$ cat src/rtl/mem_arbiter.sv
// mem_arbiter: round-robin arbiter sharing one synchronous-read data RAM between the CPU
// datapath and a DMA/program-loader master.
//
// Every granted access runs IDLE -> ISSUE -> WAIT -> IDLE. The ack pulse and the read data
// come from registers and are visible in the IDLE cycle that follows WAIT.
//
// Ports:
//   clk, reset              system clock; synchronous active-high reset
//   cpu_req/write/addr/wdata CPU request (level, held until cpu_ack)
//   cpu_rdata, cpu_ack      registered read data and one-cycle completion pulse
//   dma_*                   same set for the DMA/loader port
//   mem_addr/wdata/write    RAM address, write data and write strobe (from latched request)
//   mem_rdata               RAM read data, valid one cycle after the address
//   owner                   current owner: 00 none, 01 CPU, 10 DMA
module mem_arbiter #(
    parameter int unsigned ADDR_W = 8,
    parameter int unsigned DATA_W = 8
) (
    input  logic              clk,
    input  logic              reset,
    input  logic              cpu_req,
    input  logic              cpu_write,
    input  logic [ADDR_W-1:0] cpu_addr,
    input  logic [DATA_W-1:0] cpu_wdata,
    output logic [DATA_W-1:0] cpu_rdata,
    output logic              cpu_ack,
    input  logic              dma_req,
    input  logic              dma_write,
    input  logic [ADDR_W-1:0] dma_addr,
    input  logic [DATA_W-1:0] dma_wdata,
    output logic [DATA_W-1:0] dma_rdata,
    output logic              dma_ack,
    output logic [ADDR_W-1:0] mem_addr,
    output logic [DATA_W-1:0] mem_wdata,
    output logic              mem_write,
    input  logic [DATA_W-1:0] mem_rdata,
    output logic [1:0]        owner
);

    typedef enum logic [1:0] {StIdle, StIssue, StWait} state_e;

    localparam logic [1:0] OwnerNone = 2'b00;
    localparam logic [1:0] OwnerCpu  = 2'b01;
    localparam logic [1:0] OwnerDma  = 2'b10;

    state_e              state_q, state_d;
    logic [1:0]          owner_q, owner_d;
    logic                last_dma_q, last_dma_d;  // 1: DMA was granted most recently
    logic [ADDR_W-1:0]   addr_q, addr_d;
    logic [DATA_W-1:0]   wdata_q, wdata_d;
    logic                write_q, write_d;
    logic                cpu_ack_q, cpu_ack_d;
    logic                dma_ack_q, dma_ack_d;
    logic [DATA_W-1:0]   cpu_rdata_q, cpu_rdata_d;
    logic [DATA_W-1:0]   dma_rdata_q, dma_rdata_d;

    logic cpu_eff, dma_eff;
    logic grant_cpu, grant_dma;

    // A master's request is still high in its own ack cycle; mask it so it is not re-granted.
    assign cpu_eff = cpu_req & ~cpu_ack_q;
    assign dma_eff = dma_req & ~dma_ack_q;

    // On a tie, the port that was not granted last wins.
    assign grant_cpu = cpu_eff & (~dma_eff | last_dma_q);
    assign grant_dma = dma_eff & (~cpu_eff | ~last_dma_q);

    always_comb begin
        state_d     = state_q;
        owner_d     = owner_q;
        last_dma_d  = last_dma_q;
        addr_d      = addr_q;
        wdata_d     = wdata_q;
        write_d     = write_q;
        cpu_ack_d   = 1'b0;
        dma_ack_d   = 1'b0;
        cpu_rdata_d = cpu_rdata_q;
        dma_rdata_d = dma_rdata_q;

        unique case (state_q)
            StIdle: begin
                if (grant_cpu) begin
                    addr_d     = cpu_addr;
                    wdata_d    = cpu_wdata;
                    write_d    = cpu_write;
                    owner_d    = OwnerCpu;
                    last_dma_d = 1'b0;
                    state_d    = StIssue;
                end else if (grant_dma) begin
                    addr_d     = dma_addr;
                    wdata_d    = dma_wdata;
                    write_d    = dma_write;
                    owner_d    = OwnerDma;
                    last_dma_d = 1'b1;
                    state_d    = StIssue;
                end
            end
            StIssue: begin
                state_d = StWait;
            end
            StWait: begin
                if (owner_q == OwnerCpu) begin
                    cpu_ack_d = 1'b1;
                    if (!write_q) begin
                        cpu_rdata_d = mem_rdata;
                    end
                end else if (owner_q == OwnerDma) begin
                    dma_ack_d = 1'b1;
                    if (!write_q) begin
                        dma_rdata_d = mem_rdata;
                    end
                end
                owner_d = OwnerNone;
                state_d = StIdle;
            end
            default: begin
                state_d = StIdle;
            end
        endcase
    end

    always_ff @(posedge clk) begin
        if (reset) begin
            state_q     <= StIdle;
            owner_q     <= OwnerNone;
            last_dma_q  <= 1'b1;
            addr_q      <= '0;
            wdata_q     <= '0;
            write_q     <= 1'b0;
            cpu_ack_q   <= 1'b0;
            dma_ack_q   <= 1'b0;
            cpu_rdata_q <= '0;
            dma_rdata_q <= '0;
        end else begin
            state_q     <= state_d;
            owner_q     <= owner_d;
            last_dma_q  <= last_dma_d;
            addr_q      <= addr_d;
            wdata_q     <= wdata_d;
            write_q     <= write_d;
            cpu_ack_q   <= cpu_ack_d;
            dma_ack_q   <= dma_ack_d;
            cpu_rdata_q <= cpu_rdata_d;
            dma_rdata_q <= dma_rdata_d;
        end
    end

    // Strobe is decoded from state, so a write in ISSUE still lands even if reset is high.
    assign mem_write = (state_q == StIssue) & write_q;
    assign mem_addr  = addr_q;
    assign mem_wdata = wdata_q;
    assign cpu_ack   = cpu_ack_q;
    assign dma_ack   = dma_ack_q;
    assign cpu_rdata = cpu_rdata_q;
    assign dma_rdata = dma_rdata_q;
    assign owner     = owner_q;

endmodule

$ cat config.mk
export PLATFORM = ihp-sg13g2
export DESIGN_NAME = mem_arbiter
export DESIGN_NICKNAME = d
export VERILOG_FILES = /design/src/rtl/mem_arbiter.sv
export SDC_FILE = /design/constraint.sdc
export NUM_CORES = 1
export LEC_CHECK = 0
export BUFFER_PORTS_ARGS = -buffer_cell sg13g2_buf_4
export CAP_MARGIN = 40
export CORE_ASPECT_RATIO = 0.75
export CORE_MARGIN = 20
export CORE_UTILIZATION = 30
export CTS_CLUSTER_SIZE = 4
export DETAILED_ROUTE_END_ITERATION = 12
export GPL_ROUTABILITY_DRIVEN = 0
export SLEW_MARGIN = 20
export SYNTH_ARGS = -nofsm -noshare
export SYNTH_HDL_FRONTEND = slang
export SYNTH_SLANG_ARGS = --single-unit
$ cat constraint.sdc
create_clock -name clk -period 2.18 [get_ports clk]
set_input_delay 0.218 -clock clk [delete_from_list [all_inputs] [get_ports clk]]
set_output_delay 0.218 -clock clk [all_outputs]
set_load 0.03 [all_outputs]
==> results of run 1 <==
worst reg2reg max path, stage by stage, from the launching register on:
cell	delay, ns
dfrbpq_1	0.25
nor2_1	0.08
o21ai_1	0.16
or3_1	0.21
buf_1	0.18
o21ai_1	0.13
cell families (layout without fill, tap and decap cells):
family / after synthesis / after routing / share of synthesized area, %
and+or+nand+nor: 72 / 72 / 18.7
AOI/OAI and AO/OA: 54 / 54 / 14.8
DFF: 40 / 40 / 55.7
buffers and inverters: 32 / 125 / 10.0
other: 1 / 40 / 0.206
muxes: 1 / 1 / 0.516
cell usage in the layout, fill, tap and decap left out, drive strengths merged:
master	n
nor3	6
inv	18
nand3b	3
dfrbpq	40
and2	1
nand2b	19
a21oi	16
nor2b	21
nand2	16
nor2	3
o21ai	21
a22oi	17
tiehi	40
and3	1
buf	107
or3	1
or2	1
mux2	1
worst paths after layout:
kind / cells past startpoint / to
max reg2reg: 5 / mem_addr[7]
min reg2reg: 2 / dma_rdata[0]
max: 5 / mem_addr[7]
min: 3 / mem_wdata[0]
layout make-up:
type,count,area (µm²)
flip-flops and latches,40,1960
tie cells,40,290
fillers,700,6340
inverters,18,98.0
multi-input cells,127,1200
clock buffers,9,131
repair buffers,98,1310
sequential cells by signal, summed over array words and instances, names as in the netlist:
register and cells:
state_q 2, mem_wdata 8, mem_addr 8, cpu_ack 1, cpu_rdata 8, last_dma_q 1, write_q 1, dma_rdata 8
owner 2, dma_ack 1
where the power goes:
part | internal (mW) | switching [mW] | total [mW]
clock | 0.151 | 0.162 | 0.314
sequential | 1.04 | 0.0168 | 1.05
combinational | 0.102 | 0.0968 | 0.199
synthesized netlist by cell type, types with 2 or more instances:
cell | n | area, µm²
nor2b_2 | 2 | 25.4
buf_1 | 4 | 29.0
buf_4 | 2 | 29.0
nor3_1 | 4 | 36.3
nand2b_1 | 19 | 172
dfrbpq_1 | 40 | 1960
a21oi_1 | 16 | 145
buf_8 | 6 | 142
a22oi_1 | 17 | 184
nand3b_1 | 3 | 38.1
nor2b_1 | 19 | 172
nor2_1 | 3 | 21.8
inv_1 | 18 | 98.0
nor3_2 | 2 | 32.7
nand2_1 | 16 | 116
o21ai_1 | 21 | 191
routing by layer:
| layer | vias up | GRT usage, % | wire length, µm |
|---|---|---|---|
| Metal5 | - | 0 | 0 |
| Metal4 | 0 | 0 | 12 |
| Metal3 | 6 | 8.13 | 3490 |
| Metal2 | 711 | 12.4 | 4410 |
| Metal1 | 918 | - | - |
per-stage QoR:
| stage | instances | worst slack [ns] |
|---|---|---|
| after floorplan | 239 | 1.23 |
| after global placement | 323 | 0.952 |
| after detailed placement | 323 | 0.940 |
| after CTS | 332 | 1.03 |
| after global routing | 332 | 0.897 |
| final | 332 | 1.03 |
==> summary.md, run 1 <==
| Metric | Value |
|---|---|
| Status | complete, no violations |
| Worst-margin pin slew | 0.284 ns |
| Hold WC Path Type | primary input to register |
| CTS Hold Bufs | 0 |
| Vias in the first global route | 1834 |
| Starting Density | 31.1% |
| I/O pin cnt | 83 |
| Area Overhead vs Synth | 41.7% |
| Min Tclk post-route | 1.15 ns |
| Overflow after GRT | 0 |
| Clock-pin slew on the worst setup and hold paths | 0.05 ns |
| Die X-Extent | 165 µm |
| Util after Layout | 44.0% |
| Tap cells | 0 |
| Worst vdd ir | 4.92 mV |
| CP Max Fanout | 8 |
| Design Power | 1.57 mW |
| Via count | 1635 |
| Post-route DRC | 0 |
| Post-cts resize count | 0 |
| Placed inst area | 4850 µm² |
| YS warnings | 1 |
| Critical path class | register to register |
| WP data required | 2.27 ns |
| Slew HR | 88.7% |
| CTS buffer count | 9 |
| Netlist Area Pre-Place | 3520 µm² |
| Routed len/inst | 23.8 µm |
| First-pass GRT wire length | 12000 µm |
| Die area | 22100 µm² |
| Cell family with most CP delay | simple AND/OR/NAND/NOR gates |
| Pwr dens | 315 nW/µm² |
| Setup Viol. Count Final | 0 |
| Post-DRT Antenna Nets | 0 |
| Clk root buf | buf_4 |
| Initial antenna violation count | 0 |
| TNS Setup | 0 ns |
| Worst-skew pair later-pin latency | 0.23 ns |
| Slowest CP cell | dfrbpq_1 |
| Die Y | 134 µm |
| Largest net degree at the start of global routing | 9 |
| Port Buffers | 82 |
| Synth cell types | 24 |
| CTS tree | built |
| Final Skew | 0.00671 ns |
| Hold Worst Slack | 0.161 ns |
| Design Area, Final | 4980 µm² |
| Synthesized area per cell | 17.6 µm² |
| CP Data Arrival Time | 1.23 ns |
| Final Max Slew Viols | 0 |
| Drt via density | 4.92 |
| CTS sink cnt | 40 |
| Row count | 24 |
| Max_cap viols | 0 |
| CP Buf/Inv Count | 1 |
| Max-fanout violation count | 0 |
| Main synth FF type | dfrbpq_1 |
| Drt first pass iters | 4 |
| Final wirelength | 7910 µm |
| N_diodes | 0 |
| CP cell instances | nor2_1 -> o21ai_1 -> or3_1 -> buf_1 -> o21ai_1 |
| Worst setup SP type | register |
| CP Launch Point | state_q[0] |
| Final hold violations | 0 |
| Synthesis-stage register bit count | 40 |
| Worst reg2reg startpoint | state_q[0] |
| # nets final | 380 |
| P_leak | 426 nW |
| Violation count after the first detailed-route iteration | 67 |
| Max Fclk | 872 MHz |
| Synth Instances | 200 |
| CP endpoint kind | register |
| GRT Util Overall | 5.01% |
| Fin crit share | 52.6% |
| Peak per-stage delay on the critical path | 0.25 ns |
| Hold path startpoint | cpu_wdata[0] |
| RSZ-0062 raised after global routing | no |
| Most common cell on crit path | o21ai_1 |
| Layout cell share with drive strength beyond 1 | 28.6% |
| H-Tree Depth | 3 |
| Max Root-Sink Buffers | 2 |
| R2R setup slack | 1.03 ns |
| Core area | 11300 µm² |
| DP HPWL | 6580 µm |
| Sequential area share after synthesis | 55.7% |
| Setup bufs post-CTS | 0 |
(Power assumes the default switching activity.)
==> run 2, diff against run 1 <==
Settings changed: ABC_AREA from default to 1.
Clock period 2.18 ns to 1.2 ns, I/O delays scaled along.
==> summary.md, run 2 <==
| Metric | Value |
|---|---|
| Status | complete, no violations |
| Worst setup SP type | register |
| Clk root buf | buf_4 |
| Clock-pin slew on the worst setup and hold paths | 0.04 ns |
| Vias in the first global route | 2041 |
| Netlist Area Pre-Place | 3770 µm² |
| Synth top cells by count | nand2_1 (49), dfrbpq_1 (40), inv_1 (35) |
| Area leader, netlist | dfrbpq_1 |
| Int Power | 2.39 mW |
| CP Data Arrival Time | 1.13 ns |
| Routed len/inst | 22.3 µm |
| # nets final | 441 |
| Final Skew | 0.00345 ns |
| CTS buffer count | 9 |
| Synth cell types | 21 |
| Drt first pass iters | 4 |
| Worst-margin pin slew | 0.182 ns |
| P_leak | 422 nW |
| WP data required | 1.31 ns |
| Main synth FF type | dfrbpq_1 |
| Drt via density | 4.81 |
| Synthesized area per cell | 14.9 µm² |
| Post-DRT Antenna Nets | 0 |
| Area Overhead vs Synth | 43.9% |
| Starting Density | 32.2% |
| TNS Setup | 0 ns |
| Via count | 1891 |
| Port Buffers | 82 |
| Min Tclk post-route | 1.02 ns |
| Tap cells | 0 |
| Commonest non-fill, non-tap cell in the layout | buf_4 |
| Sequential share of power | 64.3% |
| Switching power | 0.603 mW |
| Die Y | 137 µm |
| Logic pwr share | 16.1% |
| Max Root-Sink Buffers | 2 |
| Peak per-stage delay on the critical path | 0.22 ns |
| RSZ-0062 raised after global routing | no |
| H-Tree Depth | 3 |
| Fin crit share | 85.4% |
| Row count | 24 |
| Violation count after the first detailed-route iteration | 61 |
| Pwr dens | 551 nW/µm² |
| GRT Util Overall | 5.41% |
| Hold WC Path Type | primary input to register |
| Worst-skew pair later-pin latency | 0.23 ns |
| Setup Viol. Count Final | 0 |
| CP cell instances | inv_2 -> nand3_1 -> buf_1 -> buf_1 -> nand4_1 -> nand2_1 -> nor2_1 -> nor2_1 |
| Slew HR | 92.7% |
| Sequential area share after synthesis | 51.9% |
| CP endpoint kind | register |
| Largest net degree at the start of global routing | 9 |
| I/O pin cnt | 83 |
| Layout cell share with drive strength beyond 1 | 29.5% |
| YS warnings | 1 |
| Final Max Slew Viols | 0 |
| Net Sw Frac | 20.2% |
| Power share of the clock group | 19.6% |
| N_diodes | 0 |
| CTS sink cnt | 40 |
| Most frequent cells in the layout | buf_4 (94), nand2_1 (49), dfrbpq_1 (40), tiehi (40), inv_1 (35) |
| First-pass GRT wire length | 13900 µm |
| Synth top area share | 51.9% |
| Storage cell area | 1960 µm² |
| Die X-Extent | 170 µm |
| Max_cap viols | 0 |
| Slowest CP cell | dfrbpq_1 |
| Initial antenna violation count | 0 |
| Setup bufs post-CTS | 0 |
| Max Fclk | 976 MHz |
| # fillers | 730 |
| Non-Filler Instances | 393 |
| Post-cts resize count | 0 |
| Final wirelength | 8760 µm |
| Critical path class | register to register |
| CTS Hold Bufs | 0 |
| Path depth of the worst reg2reg path | 8 |
| Area of the multi-input gates | 1450 µm² |
| Max-fanout violation count | 0 |
| Overflow after GRT | 0 |
| Post-route DRC | 0 |
| Hold path startpoint | reset |
| DP HPWL | 7390 µm |
| CP Launch Point | dma_ack |
| Cell with the most instances after synthesis | nand2_1 |
| CTS tree | built |
| Hold Crit Depth | 2 |
| Synthesis-stage register bit count | 40 |
| Synth Instances | 253 |
| Synth top area cells | dfrbpq_1 (52%), nand2_1 (9.4%), a21oi_1 (5.8%), nor3_2 (5.6%), inv_1 (5.0%) |
| Core area | 11700 µm² |
| CP Max Fanout | 8 |
| Worst vdd ir | 8.17 mV |
| Final hold violations | 0 |
| Worst reg2reg startpoint | dma_ack |
| Die area | 23200 µm² |
| Placed cells | 384 |
## run 2: through the flow
step | utilization (%) | setup WS, ns | cell area, µm² | total power [mW] | hold slack [ns]
after detailed placement | 45.2 | 0.170 | 5300 | 2.43 | 0.282
after global routing | 46.4 | 0.0459 | 5430 | 3.12 | 0.0401
after floorplan | - | 0.256 | 4060 | 2.21 | 0.260
after global placement | 45.2 | 0.198 | 5300 | 2.43 | 0.279
after CTS | 46.4 | 0.152 | 5430 | 3.02 | 0.0458
final | 46.4 | 0.175 | 5430 | 2.99 | 0.0532
## run 2: path summary, 6_finish.rpt
check | end | slack (ns)
max | write_q | 0.18
min | owner[1] | 0.05
max reg2reg | write_q | 0.18
min reg2reg | dma_rdata[5] | 0.29
## run 2: cells by family (layout without fill, tap and decap cells)
kind of cell	after synthesis	count (layout)	share of synthesized area (%)
compound gates	42	42	10.1
flops	40	40	51.9
simple gates	118	118	28.3
buf+inv	52	153	9.52
other cells	1	40	0.192
## run 2: worst max-delay path: cells and delay by family (launching register included)
family	cells	cell delay [ns]
buffers and inverters	3	0.34
and+or+nand+nor	5	0.34
DFF	1	0.22
## run 2: layer usage
layer	part of all wire, %	wire, µm	vias to the layer above	track usage, %
Metal1	-	-	1082	-
Metal2	56	4910	805	13.7
Metal3	44	3850	4	8.54
Metal4	0.046	4	0	0
Metal5	0	0	-	0
## run 2: cell type report
class                      instances  share of cell area [%]
sequential                        40                    36.1
multi-input combinational        160                    26.7
timing repair buffer             106                    25.5
tie                               40                    5.35
inverter                          38                    3.98
clock buffer                       9                    2.41
## run 2: power by group through the flow
| stage | clock network (mW) | logic [mW] | registers, mW |
|---|---|---|---|
| finish | 0.586 | 0.482 | 1.92 |
| global route | 0.654 | 0.536 | 1.93 |
| CTS | 0.611 | 0.488 | 1.92 |
| detailed placement | 0 | 0.486 | 1.95 |
| global placement | 0 | 0.480 | 1.95 |
| floorplan | 0 | 0.210 | 2.00 |
==> run 3, diff against run 2 <==
Settings changed: BUFFER_PORTS_ARGS -buffer_cell sg13g2_buf_4 to default, DONT_BUFFER_PORTS from default to 1.
==> summary.md, run 3 (synthesized netlist as in run 2, its figures left out) <==
| Metric | Value |
|---|---|
| GRT Util Overall | 4.97% |
| Net Sw Frac | 20.0% |
| Routed wl Metal3 | 3590 µm |
| H-Tree Depth | 3 |
| Sequential share of power | 70.2% |
| Status | complete, no violations |
| Non-Filler Instances | 317 |
| Design Power | 2.83 mW |
| Clk root buf | buf_4 |
| Die X-Extent | 170 µm |
| Final hold violations | 0 |
| Design Area, Final | 4290 µm² |
| Placed inst area | 4100 µm² |
| Layout cell share with drive strength beyond 1 | 10.7% |
| Routed len/inst | 26.0 µm |
| Drt via density | 5.19 |
| N_diodes | 0 |
| Slew HR | 92.1% |
| TNS Setup | 0 ns |
| Logic pwr share | 9.6% |
| Clock-pin slew on the worst setup and hold paths | 0.04 ns |
| Final wirelength | 8250 µm |
| Final Skew | 0.00369 ns |
| Largest net degree at the start of global routing | 22 |
| Violation count after the first detailed-route iteration | 72 |
| Die area | 23200 µm² |
| CTS tree | built |
| Slowest CP cell | dfrbpq_1 |
| Tap cells | 0 |
| Peak per-stage delay on the critical path | 0.21 ns |
| Worst setup SP type | register |
| Area Overhead vs Synth | 13.7% |
| CTS sink cnt | 40 |
| Final Max Slew Viols | 0 |
| Most frequent cells in the layout | nand2_1 (49), dfrbpq_1 (40), tiehi (40), inv_1 (35) |
| Drt first pass iters | 4 |
| Commonest non-fill, non-tap cell in the layout | nand2_1 |
| DR WL Metal4 | 67 µm |
| P_leak | 471 nW |
| Path depth of the worst reg2reg path | 7 |
| CP Max Fanout | 8 |
| Final setup margin | 0.142 ns |
| Placed cells | 302 |
| Row count | 24 |
| Max Fclk | 946 MHz |
| I/O pin cnt | 83 |
| # nets final | 365 |
| Die Y | 137 µm |
| First-pass GRT wire length | 12600 µm |
| Max Root-Sink Buffers | 2 |
| Post-DRT Antenna Nets | 0 |
| Setup Viol. Count Final | 0 |
| Worst-margin pin slew | 0.198 ns |
| Initial antenna violation count | 0 |
| Post-route DRC | 0 |
| Via count | 1646 |
| CP cell instances | o21ai_1 -> nand2_2 -> buf_1 -> nand2_1 -> nand2_1 -> nor2_1 -> nor2_1 |
| Critical Path End | mem_addr[5] |
| Vias in the first global route | 1801 |
| Worst vdd ir | 5.59 mV |
| Port Buffers | 0 |
| RSZ-0062 raised after global routing | no |
| CP Launch Point | dma_ack |
| Critical R2R Capture | mem_addr[5] |
| R2R setup slack | 0.14 ns |
| Switching power | 0.566 mW |
| Power share of the clock group | 20.2% |
| WP data required | 1.30 ns |
| Max-fanout violation count | 0 |
| DP Worst Slack | 0.133 ns |
| Hold Crit Depth | 2 |
| Critical path class | register to register |
| Int Power | 2.26 mW |
| Max_cap viols | 0 |
| Worst reg2reg startpoint | dma_ack |
| Starting Density | 32.2% |
| Worst-skew pair later-pin latency | 0.22 ns |
| Hold WC Path Type | primary input to register |
| DP HPWL | 6570 µm |
| CP Data Arrival Time | 1.16 ns |
| Metal2 WL | 4590 µm |
| CP endpoint kind | register |
| CTS buffer count | 9 |
| Overflow after GRT | 0 |
| Min Tclk post-route | 1.06 ns |
| Pwr dens | 659 nW/µm² |
| Core area | 11700 µm² |
| Fin crit share | 88.1% |
-- run 3: cell count changes in the layout (fill, tap and decap cells not counted), sizes merged --
cell,delta
dlygate4sd3,+2
buf,-78
-- run 3: worst min-delay path by stage --
stage          slack, ns      endpoint         start
3_3_place_gp        0.18   mem_addr[4]         reset
5_1_grt            0.009  cpu_rdata[7]  mem_rdata[7]
3_5_place_dp        0.18  mem_wdata[4]         reset
2_1_floorplan       0.26  dma_rdata[0]  mem_rdata[0]
6_report            0.03  dma_rdata[5]  mem_rdata[5]
4_1_cts             0.02  dma_rdata[5]  mem_rdata[5]
-- run 3: through the flow --
step / hold slack [ns] / utilization, %
after floorplan: 0.260 / -
after global placement: 0.184 / 35.0
after detailed placement: 0.183 / 35.0
after CTS: 0.0216 / 36.4
after global routing: 0.00931 / 36.6
final: 0.0346 / 36.6
-- run 3: area by class of cell --
class                   count  area (µm²)
tie cells                  40         290
repair buffers             30         247
flip-flops and latches     40        1960
multi-input cells         160        1450
inverters                  38         216
fillers                   785        7420
clock buffers               9         131
-- run 3: what timing repair did --
item / 4_1_cts / 5_1_grt
setup buffers: 0 / 1
resized for setup: 0 / 1
endpoints found under the setup margin: 0 / 2
endpoints found under the hold margin: 21 / 0
hold buffers: 2 / 0
-- run 3: power groups by stage --
stage,registers (mW),clock network (mW),logic [mW]
final,1.98,0.571,0.273
after CTS,1.99,0.604,0.267
after floorplan,2.00,0,0.210
after global routing,1.99,0.652,0.315
after detailed placement,2.01,0,0.255
after global placement,2.01,0,0.248
-- run 3: worst max-delay path, delay by kind of cell, from the launching register on --
| family | cells | cell delay (ns) |
|---|---|---|
| buffers and inverters | 1 | 0.17 |
| AO/OA/AOI/OAI | 1 | 0.16 |
| flip-flops | 1 | 0.21 |
| AND/OR/NAND/NOR | 5 | 0.39 |
-- run 3: routing by layer --
layer   global-route usage [%]  up-vias  part of all wire (%)
Metal5                       0        -                     0
Metal4                       0        0                  0.81
Metal3                    8.03       13                    44
Metal2                    12.3      702                    56
Metal1                       -      931                     -
